File: src/rtl/rooth_clint.sv
// Core-local interrupt controller: detects ECALL/EBREAK/MRET and external interrupts in EX,
// sequences the machine-mode CSR updates and issues a one-cycle PC redirect to the pipeline.
module rooth_clint #(
    parameter int unsigned       CPU_WIDTH    = 32,
    parameter logic [31:0]       INT_CAUSE    = 32'h8000_000B,
    parameter logic [11:0]       ADDR_MSTATUS = 12'h300,
    parameter logic [11:0]       ADDR_MEPC    = 12'h341,
    parameter logic [11:0]       ADDR_MCAUSE  = 12'h342
) (
    input  logic                 clk,
    input  logic                 rst_n,
    input  logic [7:0]           int_flag_i,
    input  logic [31:0]          inst_i,
    input  logic [CPU_WIDTH-1:0] inst_addr_i,
    input  logic                 inst_valid_i,
    input  logic                 hold_flag_i,
    input  logic [CPU_WIDTH-1:0] csr_mtvec_i,
    input  logic [CPU_WIDTH-1:0] csr_mepc_i,
    input  logic [CPU_WIDTH-1:0] csr_mstatus_i,
    output logic                 csr_we_o,
    output logic [11:0]          csr_waddr_o,
    output logic [CPU_WIDTH-1:0] csr_wdata_o,
    output logic                 clint_hold_flag_o,
    output logic [CPU_WIDTH-1:0] clint_int_addr_o,
    output logic                 clint_int_assert_o
);

    localparam logic [31:0] INST_ECALL  = 32'h0000_0073;
    localparam logic [31:0] INST_EBREAK = 32'h0010_0073;
    localparam logic [31:0] INST_MRET   = 32'h3020_0073;

    typedef enum logic [2:0] {
        IDLE,
        WR_MEPC,
        WR_MSTATUS,
        WR_MCAUSE,
        RET_MSTATUS,
        ASSERT
    } state_t;

    state_t                 state_q;
    logic [CPU_WIDTH-1:0]   cause_q;
    logic                   we_q;
    logic [11:0]            waddr_q;
    logic [CPU_WIDTH-1:0]   wdata_q;
    logic                   assert_q;
    logic [CPU_WIDTH-1:0]   int_addr_q;

    logic                   can_detect;
    logic                   is_ecall;
    logic                   is_ebreak;
    logic                   is_mret;
    logic                   sync_trap;
    logic                   async_trap;
    logic                   mret_req;
    logic [CPU_WIDTH-1:0]   mstatus_trap;
    logic [CPU_WIDTH-1:0]   mstatus_ret;

    always_comb begin
        is_ecall   = (inst_i == INST_ECALL);
        is_ebreak  = (inst_i == INST_EBREAK);
        is_mret    = (inst_i == INST_MRET);
        // Gated by rst_n so the hold output also drops immediately while reset is held.
        can_detect = rst_n && (state_q == IDLE) && !hold_flag_i && inst_valid_i;
        sync_trap  = can_detect && (is_ecall || is_ebreak);
        mret_req   = can_detect && is_mret;
        async_trap = can_detect && !is_ecall && !is_ebreak && !is_mret
                     && (int_flag_i != '0) && csr_mstatus_i[3];

        mstatus_trap    = csr_mstatus_i;
        mstatus_trap[7] = csr_mstatus_i[3];
        mstatus_trap[3] = 1'b0;
        mstatus_ret     = csr_mstatus_i;
        mstatus_ret[3]  = csr_mstatus_i[7];
        mstatus_ret[7]  = 1'b1;
    end

    // Outputs are registered on the transition into each state, so they line up with that state.
    always_ff @(posedge clk or negedge rst_n) begin
        if (!rst_n) begin
            state_q    <= IDLE;
            cause_q    <= '0;
            we_q       <= 1'b0;
            waddr_q    <= '0;
            wdata_q    <= '0;
            assert_q   <= 1'b0;
            int_addr_q <= '0;
        end else begin
            we_q       <= 1'b0;
            waddr_q    <= '0;
            wdata_q    <= '0;
            assert_q   <= 1'b0;
            int_addr_q <= '0;
            case (state_q)
                IDLE: begin
                    if (sync_trap || async_trap) begin
                        state_q <= WR_MEPC;
                        cause_q <= async_trap ? CPU_WIDTH'(INT_CAUSE)
                                 : (is_ecall ? CPU_WIDTH'(11) : CPU_WIDTH'(3));
                        we_q    <= 1'b1;
                        waddr_q <= ADDR_MEPC;
                        wdata_q <= inst_addr_i;
                    end else if (mret_req) begin
                        state_q <= RET_MSTATUS;
                        we_q    <= 1'b1;
                        waddr_q <= ADDR_MSTATUS;
                        wdata_q <= mstatus_ret;
                    end
                end
                WR_MEPC: begin
                    state_q <= WR_MSTATUS;
                    we_q    <= 1'b1;
                    waddr_q <= ADDR_MSTATUS;
                    wdata_q <= mstatus_trap;
                end
                WR_MSTATUS: begin
                    state_q <= WR_MCAUSE;
                    we_q    <= 1'b1;
                    waddr_q <= ADDR_MCAUSE;
                    wdata_q <= cause_q;
                end
                WR_MCAUSE: begin
                    state_q    <= ASSERT;
                    assert_q   <= 1'b1;
                    int_addr_q <= csr_mtvec_i;
                end
                RET_MSTATUS: begin
                    state_q    <= ASSERT;
                    assert_q   <= 1'b1;
                    int_addr_q <= csr_mepc_i;
                end
                default: begin
                    state_q <= IDLE;
                end
            endcase
        end
    end

    assign csr_we_o           = we_q;
    assign csr_waddr_o        = waddr_q;
    assign csr_wdata_o        = wdata_q;
    assign clint_int_assert_o = assert_q;
    assign clint_int_addr_o   = int_addr_q;
    assign clint_hold_flag_o  = sync_trap || async_trap || mret_req || (state_q != IDLE);

endmodule

File: config.mk
export PLATFORM = ihp-sg13g2
export DESIGN_NAME = rooth_clint
export DESIGN_NICKNAME = d
export VERILOG_FILES = /design/src/rtl/rooth_clint.sv
export SDC_FILE = /design/constraint.sdc
export NUM_CORES = 1
export LEC_CHECK = 0
export BUFFER_PORTS_ARGS = -buffer_cell sg13g2_buf_2
export CAP_MARGIN = 20
export CORE_MARGIN = 20
export CORE_UTILIZATION = 40
export DETAILED_ROUTE_END_ITERATION = 16
export PLACE_DENSITY = 0.78
export SLEW_MARGIN = 20
export SYNTH_ARGS = -nofsm -noshare
export SYNTH_HDL_FRONTEND = slang
export SYNTH_SLANG_ARGS = --single-unit
File: constraint.sdc
create_clock -name clk -period 1.9 [get_ports clk]
set_input_delay 0.38 -clock clk [delete_from_list [all_inputs] [get_ports clk]]
set_output_delay 0.38 -clock clk [all_outputs]
set_load 0.02 [all_outputs]
# Yosys cells after proc, flatten, opt, wreduce, memory -nomap -nowiden
# Index checks and enable logic that the tools add are counted.
# Widths: inputs -> output; s select.
dict set report classes {
  reduce_logical 24
  n_mux 16
  eq_ne 8
}
# cell n
set ops {}
lappend ops {{$mux 32} 3}
lappend ops {{$pmux 32 s3} 1}
lappend ops {{$pmux 32 s2} 1}
lappend ops {{$eq 32x21->1 const B} 1}
lappend ops {{$eq 32x30->1 const B} 1}
lappend ops {{$eq 32x7->1 const B} 1}
lappend ops {{$pmux 10 s3} 1}
lappend ops {{$mux 10} 2}
lappend ops {{$pmux 3 s4} 1}
lappend ops {{$logic_and 1x1->1} 10}
lappend ops {{$reduce_bool 8->1} 1}
lappend ops {{$eq 3x2->1 const B} 2}
lappend ops {{$mux 3} 2}
lappend ops {{$logic_not 1->1} 4}
lappend ops {{$logic_or 1x1->1} 4}
lappend ops {{$mux 4} 1}
lappend ops {{$reduce_or 2->1} 2}
lappend ops {{$eq 3x1->1 const B} 1}
lappend ops {{$eq 3x3->1 const B} 1}
lappend ops {{$logic_not 3->1} 1}
lappend ops {{$mux 1} 3}
lappend ops {{$ne 3x2->1 const B} 1}
lappend ops {{$reduce_bool 3->1} 1}
lappend ops {{$pmux 1 s2} 1}
lappend ops {{$reduce_and 2->1} 1}
dict set report word_totals {
  register_bits 113
  in_bits 172
}

# Logic depth before layout (Yosys ltp)
# Gate-level depths: netlist of the first run.
dict set report logic_depth {
  depth_word 12
  ltp_mapped 8
}

# Least setup slack after synthesis of the first run
# Ideal clock, no wire load.
dict set report synth_path {
  path_kind {input to output}
  startpoint {in inst_i[30]}
  endpoint {out clint_hold_flag_o}
  cell_stages 7
  slack_ns 0.167
  n_path_buf 1
  t_arrival_ns 1.353
  required_time_ns 1.520
  cell_sequence {or4_1 > nor4_2 > and4_1 > o21ai_1 > buf_4 > inv_1 > nand3b_1}
}
dict set report synth_between {
  elab_chain_cells 10
}
# element line
set synth_rtl {}
lappend synth_rtl {{start, declared} 13} ;# input logic [31:0] inst_i,
lappend synth_rtl {{$eq 32x7->1} 60} ;# is_ecall = (inst_i == INST_ECALL);
lappend synth_rtl {{$logic_not 1->1} 67} ;# async_trap = can_detect && !is_ecall && !is_ebreak && !is_mret
lappend synth_rtl {{$logic_and 1x1->1 (3 in a row)} 67}
lappend synth_rtl {{$logic_and 1x1->1 (2 in a row)} 68} ;# && (int_flag_i != '0) && csr_mstatus_i[3];
lappend synth_rtl {{$logic_or 1x1->1} 144} ;# assign clint_hold_flag_o = sync_trap || async_trap || mret_req || (state_q != IDLE);
lappend synth_rtl {{$logic_or 1x1->1 * (2 in a row)} 144}
lappend synth_rtl {{end, declared} 23} ;# output logic clint_hold_flag_o,
# Mark *: on every way between the ends. The rest lies on a longest branch, timed or not.

# Final worst setup path of the first run
# Ends and elaborated chain as after synthesis.

==> results of run 1 <==
through the flow:
| stage | power [µW] | utilization [%] | hold slack (ps) | cell area (µm²) |
|---|---|---|---|---|
| 3_3_place_gp | 4210 | 58.5 | 280 | 7830 |
| 6_report | 5260 | 61.8 | 232 | 8280 |
| 5_1_grt | 5490 | 61.8 | 207 | 8280 |
| 4_1_cts | 5290 | 61.6 | 210 | 8250 |
| 3_5_place_dp | 4240 | 58.5 | 275 | 7830 |
| 2_1_floorplan | 3610 | - | 261 | 5640 |
report_power, final:
part           internal, µW  switching (µW)
sequential             2800            95.6
clock                   640             400
combinational           533             784
total                  3980            1280
registers in the layout, summed over array words and instances (netlist names):
name / count
csr_wdata_o: 32
cause_q: 3
clint_int_assert_o: 1
csr_waddr_o: 4
clint_int_addr_o: 32
state_q: 3
final timing paths:
path                                    startpoint                        endpoint  slack [ps]  depth (start not counted)
max                                     inst_i[30]               clint_hold_flag_o          60                          8
min                                csr_mtvec_i[16]  clint_int_addr_o[16]$_DFF_PN0_         230                          3
max reg2reg                 state_q[0]$_DFFE_PN0P_       csr_wdata_o[27]$_DFF_PN0_         320                          9
min reg2reg                cause_q[31]$_DFFE_PN0P_       csr_wdata_o[31]$_DFF_PN0_         280                          2
max in group asynchronous                    rst_n          cause_q[1]$_DFFE_PN0P_         590                          6
min in group asynchronous                    rst_n        csr_wdata_o[5]$_DFF_PN0_         370                          2
per-layer routing:
layer / global-route usage (%) / up-vias
Metal1: - / 1588
Metal2: 22.7 / 1356
Metal3: 14.0 / 62
Metal4: 0 / 0
Metal5: 0 / -
worst min-delay path: stages:
cell	delay [ps]
buf_2	60
a22oi_1	50
inv_1	30
final cells by class:
type | instances | area share, %
Clock buffer | 17 | 4.73
Clock inverter | 5 | 0.329
Inverter | 65 | 4.27
Multi-Input combinational cell | 124 | 15.8
Sequential cell | 75 | 44.4
Tie cell | 7 | 0.613
Timing Repair Buffer | 280 | 29.9
cells by family (layout without fill, tap and decap cells):
group                     count (synthesis)  after routing
AOI/OAI and AO/OA                        67             67
xor gates and xnor gates                  1              1
buffers and inverters                    89            367
DFF                                      75             75
other                                     1              7
and+or+nand+nor                          56             56
cells in the final DEF (no fill, tap or decap):
master / n
buf_2: 243
dfrbpq_1: 75
inv_1: 70
a22oi_1: 64
buf_1: 37
buf_8: 16
nand2_1: 11
tielo: 7
nand2b_1: 6
or2_1: 6
nor4_1: 5
nand3_1: 5
and2_1: 4
nor4_2: 3
nor2_1: 3
nor2b_1: 2
or3_1: 2
nand3b_1: 2
or4_1: 2
o21ai_1: 2
nor3_1: 1
nor2_2: 1
and4_1: 1
nand4_1: 1
a21o_1: 1
xnor2_1: 1
and3_1: 1
buf_4: 1
what timing repair did:
item	CTS	global route
endpoints found under the setup margin	0	1
gates resized for setup	0	2
setup buffers	0	2
==> results.cfg, run 1 <==
[critical_path]
cp.required_ps = 1520
cp.buffers_inverters = 3
critical_path.max_fanout = 4
startpoint_type = primary input
crit_arrival_ps = 1460
cp-end-kind = output port
crit_family = simple AND/OR/NAND/NOR gates
worstPathCellList = buf_2, or4_1, nor4_2, and4_1, o21ai_1, inv_1, nand3b_1, buf_2
path_class = primary input to output port
critPathMostFrequentCell = buf_2
slowest_stage = or4_1
cpPeakStageDelay_ps = 260

[yosys]
synth_cells = 289
synth-main-ff-cell = dfrbpq_1
synth_comb_area_leader = compound AO/OA/AOI/OAI gates
syn-cell-area_um2 = 5590
synthMostInstantiatedCell = dfrbpq_1
synth-xor-area-share_pct = 0.260
yosysSeqAreaShare_pct = 65.7
yosysTopAreaCell = dfrbpq_1
yosysUniqueCellTypes = 27
muxShareOfSynthArea_pct = 0
yosys-top-cells-area = dfrbpq_1 (66%), a22oi_1 (12%), inv_1 (6.3%)
yosys.area.top_type_share_pct = 65.7
synth.yosys.warnings = 1
synth_simple_gate_area_share_pct = 9.90
synth-compound-area-share_pct = 13.0
synth_area_per_cell_um2 = 19.4
yosys-top-cells-count = dfrbpq_1 (75), inv_1 (65), a22oi_1 (64)
ys_seq_elements = 75

[outcome]
status = complete, but fails checks
violations = max-fanout violations

[floorplanning]
io_pins = 251
rows = 30
core_area_um2 = 13400
die_area_um2 = 25000
die_height_um = 158
start_util_pct = 41.8
nWellTaps = 0
die_x_um = 158

[power_and_ir_drop]
power_density_nw_per_um2 = 635
vdd.ir_drop.worst_uv = 12800
p_leak_uw = 0.373

[layout]
area_growth_pct = 48.0
fill_cells = 712
finalNetCount = 742
fin_cells = 573
drive_gt1_share_pct = 46.1
multi_input_comb_area_um2 = 1310
num_antenna_cells = 0
seq_area_um2 = 3670

[clock_tree]
cts.hold.buffers_added = 0
clock-sinks = 75
root_buffer = buf_4
insertion_delay_ps = 320
htreeDepth = 4
clk_pin_slew_worst_paths_ps = 30
clk_path_buf_depth = 2
cts_buffers = 17
cts_tree = done

[job]
maxCapViolCount = 0

[timing]
drv_fanout = 1
hold_violations = 0
skew_ps = 4.51
max_freq_mhz = 544
finalSetupViolCount = 0
fin_crit_ps = 1840
rsz0062_at_grt = no
tns_ps = 0
fin_ws_ps = 61.4
max-slew-margin-rel_pct = 76.6
period_share_pct = 96.8
tightest_slew_ps = 588
slew_violations = 0

[drt]
vias_per_cell = 5.25
route.metal4.wl_um = 313
drt_first_pass_iters = 4
metal2_length_um = 9160
ant_nets = 0
vias = 3006
top_layer = Metal4
drt_iter0_drc = 128
wl_metal3_um = 7500
routed_wirelength_um = 17000
drc = 0
routedWlPerCell_um = 29.6

[hold_path]
hold_path.class = primary input to flip-flop

[global_route]
antenna_found_initial = 0
grt-ovfl-total = 0
grt.total_usage_pct = 8.92
grt_pass1_vias = 3224
grt_max_degree = 17
grt_pass1_wl_um = 23900

[place]
dp_hpwl_um = 14600
gp_congestion = 0.649
dp_cells = 549
place_ws_ps = 29.5
port-buffer-count = 243
Power figures use the tool's default switching activity.
==> inputs of run 2 (changes only) <==
Settings changed: CORE_ASPECT_RATIO set to 1.5.
Clock period 1.9 ns to 2.1 ns, I/O delays scaled along.
==> results.cfg, run 2 (synthesis gave the netlist of run 1 again) <==
[drt]
vias = 3022
drc = 0
drt_iter0_drc = 183
route.metal4.wl_um = 591
ant_nets = 0
drt_first_pass_iters = 6
routedWlPerCell_um = 30.1
routed_wirelength_um = 17100
wl_metal3_um = 6500
metal2_length_um = 10000
vias_per_cell = 5.32

[timing]
max_freq_mhz = 519
finalSetupViolCount = 0
rsz0062_at_grt = no
fin_crit_ps = 1930
drv_fanout = 1
period_share_pct = 91.7
fin_ws_ps = 175
skew_ps = 4.64
tns_ps = 0
slew_violations = 0
hold_violations = 0
max-slew-margin-rel_pct = 90.2
tightest_slew_ps = 247

[clock_tree]
root_buffer = buf_8
clk_path_buf_depth = 2
htreeDepth = 4
cts_setup_buffers = 0
cts_buffers = 17
clock-sinks = 75
insertion_delay_ps = 290
clk_pin_slew_worst_paths_ps = 30
cts.hold.buffers_added = 0
cts_tree = done
cts_resized = 0

[power_and_ir_drop]
seqPwrFrac_pct = 48.5
p_sw_uw = 1250
p_leak_uw = 0.371
p_clk_share_pct = 29.5
comb_power_share_pct = 22.0
vdd.ir_drop.worst_uv = 14300
p_int_uw = 4160
swShare_pct = 23.0
power_density_nw_per_um2 = 630

[floorplanning]
core_area_um2 = 13400
io_pins = 251
die_height_um = 185
rows = 37
die_area_um2 = 25200
die_x_um = 137
nWellTaps = 0
start_util_pct = 41.7

[global_route]
grt_max_degree = 17
grt-ovfl-total = 0
grt_pass1_vias = 3110
antenna_found_initial = 0
grt.total_usage_pct = 9.16
grt_pass1_wl_um = 23800

[critical_path]
critPathMostFrequentCell = buf_2
slowest_stage = or4_1
rr_worst_depth = 8
crit_family = simple AND/OR/NAND/NOR gates
worstPathCellList = buf_2, or4_1, nor4_2, and4_1, o21ai_1, inv_1, nand3b_1, buf_2
reg2reg_to = csr_wdata_o[13]$_DFF_PN0_
cpPeakStageDelay_ps = 250
reg2reg_from = state_q[0]$_DFFE_PN0P_
path_class = primary input to output port
crit_arrival_ps = 1510
critical_path.max_fanout = 4
cp.buffers_inverters = 3
cp.required_ps = 1680
startpoint_type = primary input
cp-end-kind = output port
ff2ff_setup_slack_ps = 530

[place]
port-buffer-count = 243
gp_congestion = 0.631
place_ws_ps = 181
dp_hpwl_um = 14800

[job]
maxCapViolCount = 0

[outcome]
violations = max-fanout violations
status = complete, but fails checks

[layout]
drive_gt1_share_pct = 46.1
layout_common_cells = buf_2 (243), dfrbpq_1 (75), inv_1 (70), a22oi_1 (64), buf_1 (32)
finalNetCount = 737
num_antenna_cells = 0
final_common_cell = buf_2
area_growth_pct = 53.5
fill_cells = 668

[hold_path]
min_to = cause_q[3]$_DFFE_PN0P_
hold_path.class = flip-flop to flip-flop
min_from = cause_q[3]$_DFFE_PN0P_
whs_path_depth = 2
## run 2: layout make-up
cell class | instances | area (µm²) | share of cell area [%]
Timing Repair Buffer | 275 | 2440 | 28.4
Sequential cell | 75 | 3670 | 42.8
Inverter | 65 | 354 | 4.12
Clock buffer | 17 | 749 | 8.73
Tie cell | 7 | 50.8 | 0.592
Clock inverter | 5 | 27.2 | 0.317
Multi-Input combinational cell | 124 | 1300 | 15.1
## run 2: worst max path at each step
stage / cells past startpoint / from / endpoint
finish: 8 / inst_i[30] / clint_hold_flag_o
detailed placement: 8 / inst_i[30] / clint_hold_flag_o
global route: 7 / state_q[0]$_DFFE_PN0P_ / clint_hold_flag_o
CTS: 8 / inst_i[30] / clint_hold_flag_o
global placement: 8 / inst_i[27] / clint_hold_flag_o
floorplan: 7 / inst_i[30] / clint_hold_flag_o
## run 2: stage by stage
stage / hold slack (ps) / utilization, % / instance area (µm²) / total power (µW) / cells
3_5_place_dp: 278 / 58.2 / 7810 / 3840 / 546
6_report: 291 / 64.0 / 8590 / 5410 / 568
2_1_floorplan: 261 / - / 5640 / 3270 / 295
4_1_cts: 286 / 64.0 / 8590 / 5450 / 568
5_1_grt: 286 / 64.0 / 8590 / 5620 / 568
3_3_place_gp: 271 / 58.2 / 7810 / 3810 / 546
## run 2: worst register-to-register path: cells and delay by family, from the launching register on
kind	cells	stage delay, ps
and+or+nand+nor	3	590
DFF	1	220
AOI/OAI and AO/OA	2	230
buffers and inverters	3	410
## run 2: power by group through the flow
stage | sequential (µW) | combinational, µW | clock (µW)
2_1_floorplan | 2870 | 402 | 0
3_3_place_gp | 2630 | 1180 | 0
3_5_place_dp | 2640 | 1200 | 0
4_1_cts | 2630 | 1210 | 1610
5_1_grt | 2650 | 1300 | 1670
6_report | 2620 | 1190 | 1600
## run 2: metal layers
| layer | GRT usage [%] | part of all wire (%) |
|---|---|---|
| Metal5 | 0 | 0 |
| Metal3 | 12.4 | 38 |
| Metal2 | 25.6 | 59 |
| Metal4 | 0 | 3.5 |
==> inputs of run 3 (changes only) <==
Settings changed: BUFFER_PORTS_ARGS -buffer_cell sg13g2_buf_2 to unset, DONT_BUFFER_PORTS set to 1, PLACE_DENSITY 0.78 to 0.57.
==> results.cfg, run 3 (synthesis gave the netlist of run 1 again) <==
[clock_tree]
clk_pin_slew_worst_paths_ps = 30
clock-sinks = 75
root_buffer = buf_8
cts_resized = 0
clk_path_buf_depth = 2
htreeDepth = 4
cts.hold.buffers_added = 0
cts_tree = done
cts_buffers = 17
insertion_delay_ps = 290
cts_setup_buffers = 0

[timing]
rsz0062_at_grt = no
finalSetupViolCount = 0
period_share_pct = 91.6
hold_violations = 0
drv_fanout = 1
slew_violations = 0
tns_ps = 0
fin_crit_ps = 1920
skew_ps = 3.36
tightest_slew_ps = 323
max_freq_mhz = 520
max-slew-margin-rel_pct = 87.1

[critical_path]
cp-end-kind = output port
slowest_stage = nor4_1
worstPathCellList = or3_1, nor4_1, nand4_1, o21ai_1, inv_1, nand3b_1, buf_1
critical_path.max_fanout = 7
crit_arrival_ps = 1500
cp.required_ps = 1680
path_class = flip-flop to output port
startpoint_type = flip-flop
cpPeakStageDelay_ps = 280
cp.buffers_inverters = 2
crit_family = simple AND/OR/NAND/NOR gates

[layout]
layout_common_cells = dfrbpq_1 (75), inv_1 (70), a22oi_1 (64), buf_1 (17), buf_16 (16)
num_antenna_cells = 0
area_growth_pct = 12.6
finalNetCount = 481
fin_cells = 312
utilization_pct = 46.9
design_area_um2 = 6300
final_common_cell = dfrbpq_1
drive_gt1_share_pct = 6.73

[outcome]
violations = max-fanout violations
status = complete, but fails checks

[drt]
drt_first_pass_iters = 4
routedWlPerCell_um = 44.3
drc = 0
drt_iter0_drc = 95
routed_wirelength_um = 13800
ant_nets = 0
vias_per_cell = 6.56
vias = 2046

[place]
gp_congestion = 0.642
port-buffer-count = 0
dp_hpwl_um = 11500
postPlaceCellArea_um2 = 5520
dp_cells = 290

[global_route]
antenna_found_initial = 0
grt_max_degree = 77
grt.total_usage_pct = 7.28
grt-ovfl-total = 0
grt_pass1_vias = 2160
grt_pass1_wl_um = 18500

[floorplanning]
io_pins = 251
die_x_um = 137
rows = 37
start_util_pct = 41.7
die_height_um = 185
die_area_um2 = 25200
nWellTaps = 0
core_area_um2 = 13400

[power_and_ir_drop]
power_density_nw_per_um2 = 797
p_leak_uw = 0.490
vdd.ir_drop.worst_uv = 4200
total_power_uw = 5020

[hold_path]
hold_path.class = primary input to flip-flop

[job]
maxCapViolCount = 0
[run 3: cell count changes in the layout (fill, tap and decap cells not counted), sizes merged]
cell,change
buf,-256
[run 3: worst paths after layout]
kind                       slack (ps)              startpoint                        endpoint  cells after the start
setup / recovery                  180  state_q[0]$_DFFE_PN0P_               clint_hold_flag_o                      7
hold / removal                    210              inst_i[20]          cause_q[3]$_DFFE_PN0P_                      1
setup reg to reg                  310  state_q[0]$_DFFE_PN0P_       csr_wdata_o[18]$_DFF_PN0_                      9
hold reg to reg                   290  cause_q[3]$_DFFE_PN0P_          cause_q[3]$_DFFE_PN0P_                      2
max in group asynchronous        1790                   rst_n        csr_wdata_o[1]$_DFF_PN0_                      0
min in group asynchronous         230                   rst_n  clint_int_addr_o[15]$_DFF_PN0_                      0
[run 3: layout make-up]
class                      instances  area [µm²]
clock buffer                      17         749
sequential                        75        3670
timing repair buffer              19         147
inverter                          65         354
fill                             738        7130
tie                                7        50.8
multi-input combinational        124        1300
clock inverter                     5        27.2
[run 3: worst reg2reg max path, delay by kind of cell (launching register included)]
| family | cells | stage delay, ps |
|---|---|---|
| flops | 1 | 230 |
| buf+inv | 4 | 590 |
| simple gates | 3 | 650 |
| compound gates | 2 | 190 |
[run 3: where the power goes]
group | switching, µW | internal, µW
clock network | 466 | 1140
registers | 404 | 2550
logic | 266 | 189
[run 3: layer usage]
layer   global-route usage [%]  wire length (µm)
Metal5                       0                 0
Metal3                    10.6              5790
Metal4                       0               107
Metal2                    19.5              7920
[run 3: through the flow]
stage	setup slack, ps	hold WS [ps]
2_1_floorplan	287	261
3_3_place_gp	209	279
3_5_place_dp	121	282
4_1_cts	199	199
5_1_grt	102	198
6_report	176	209
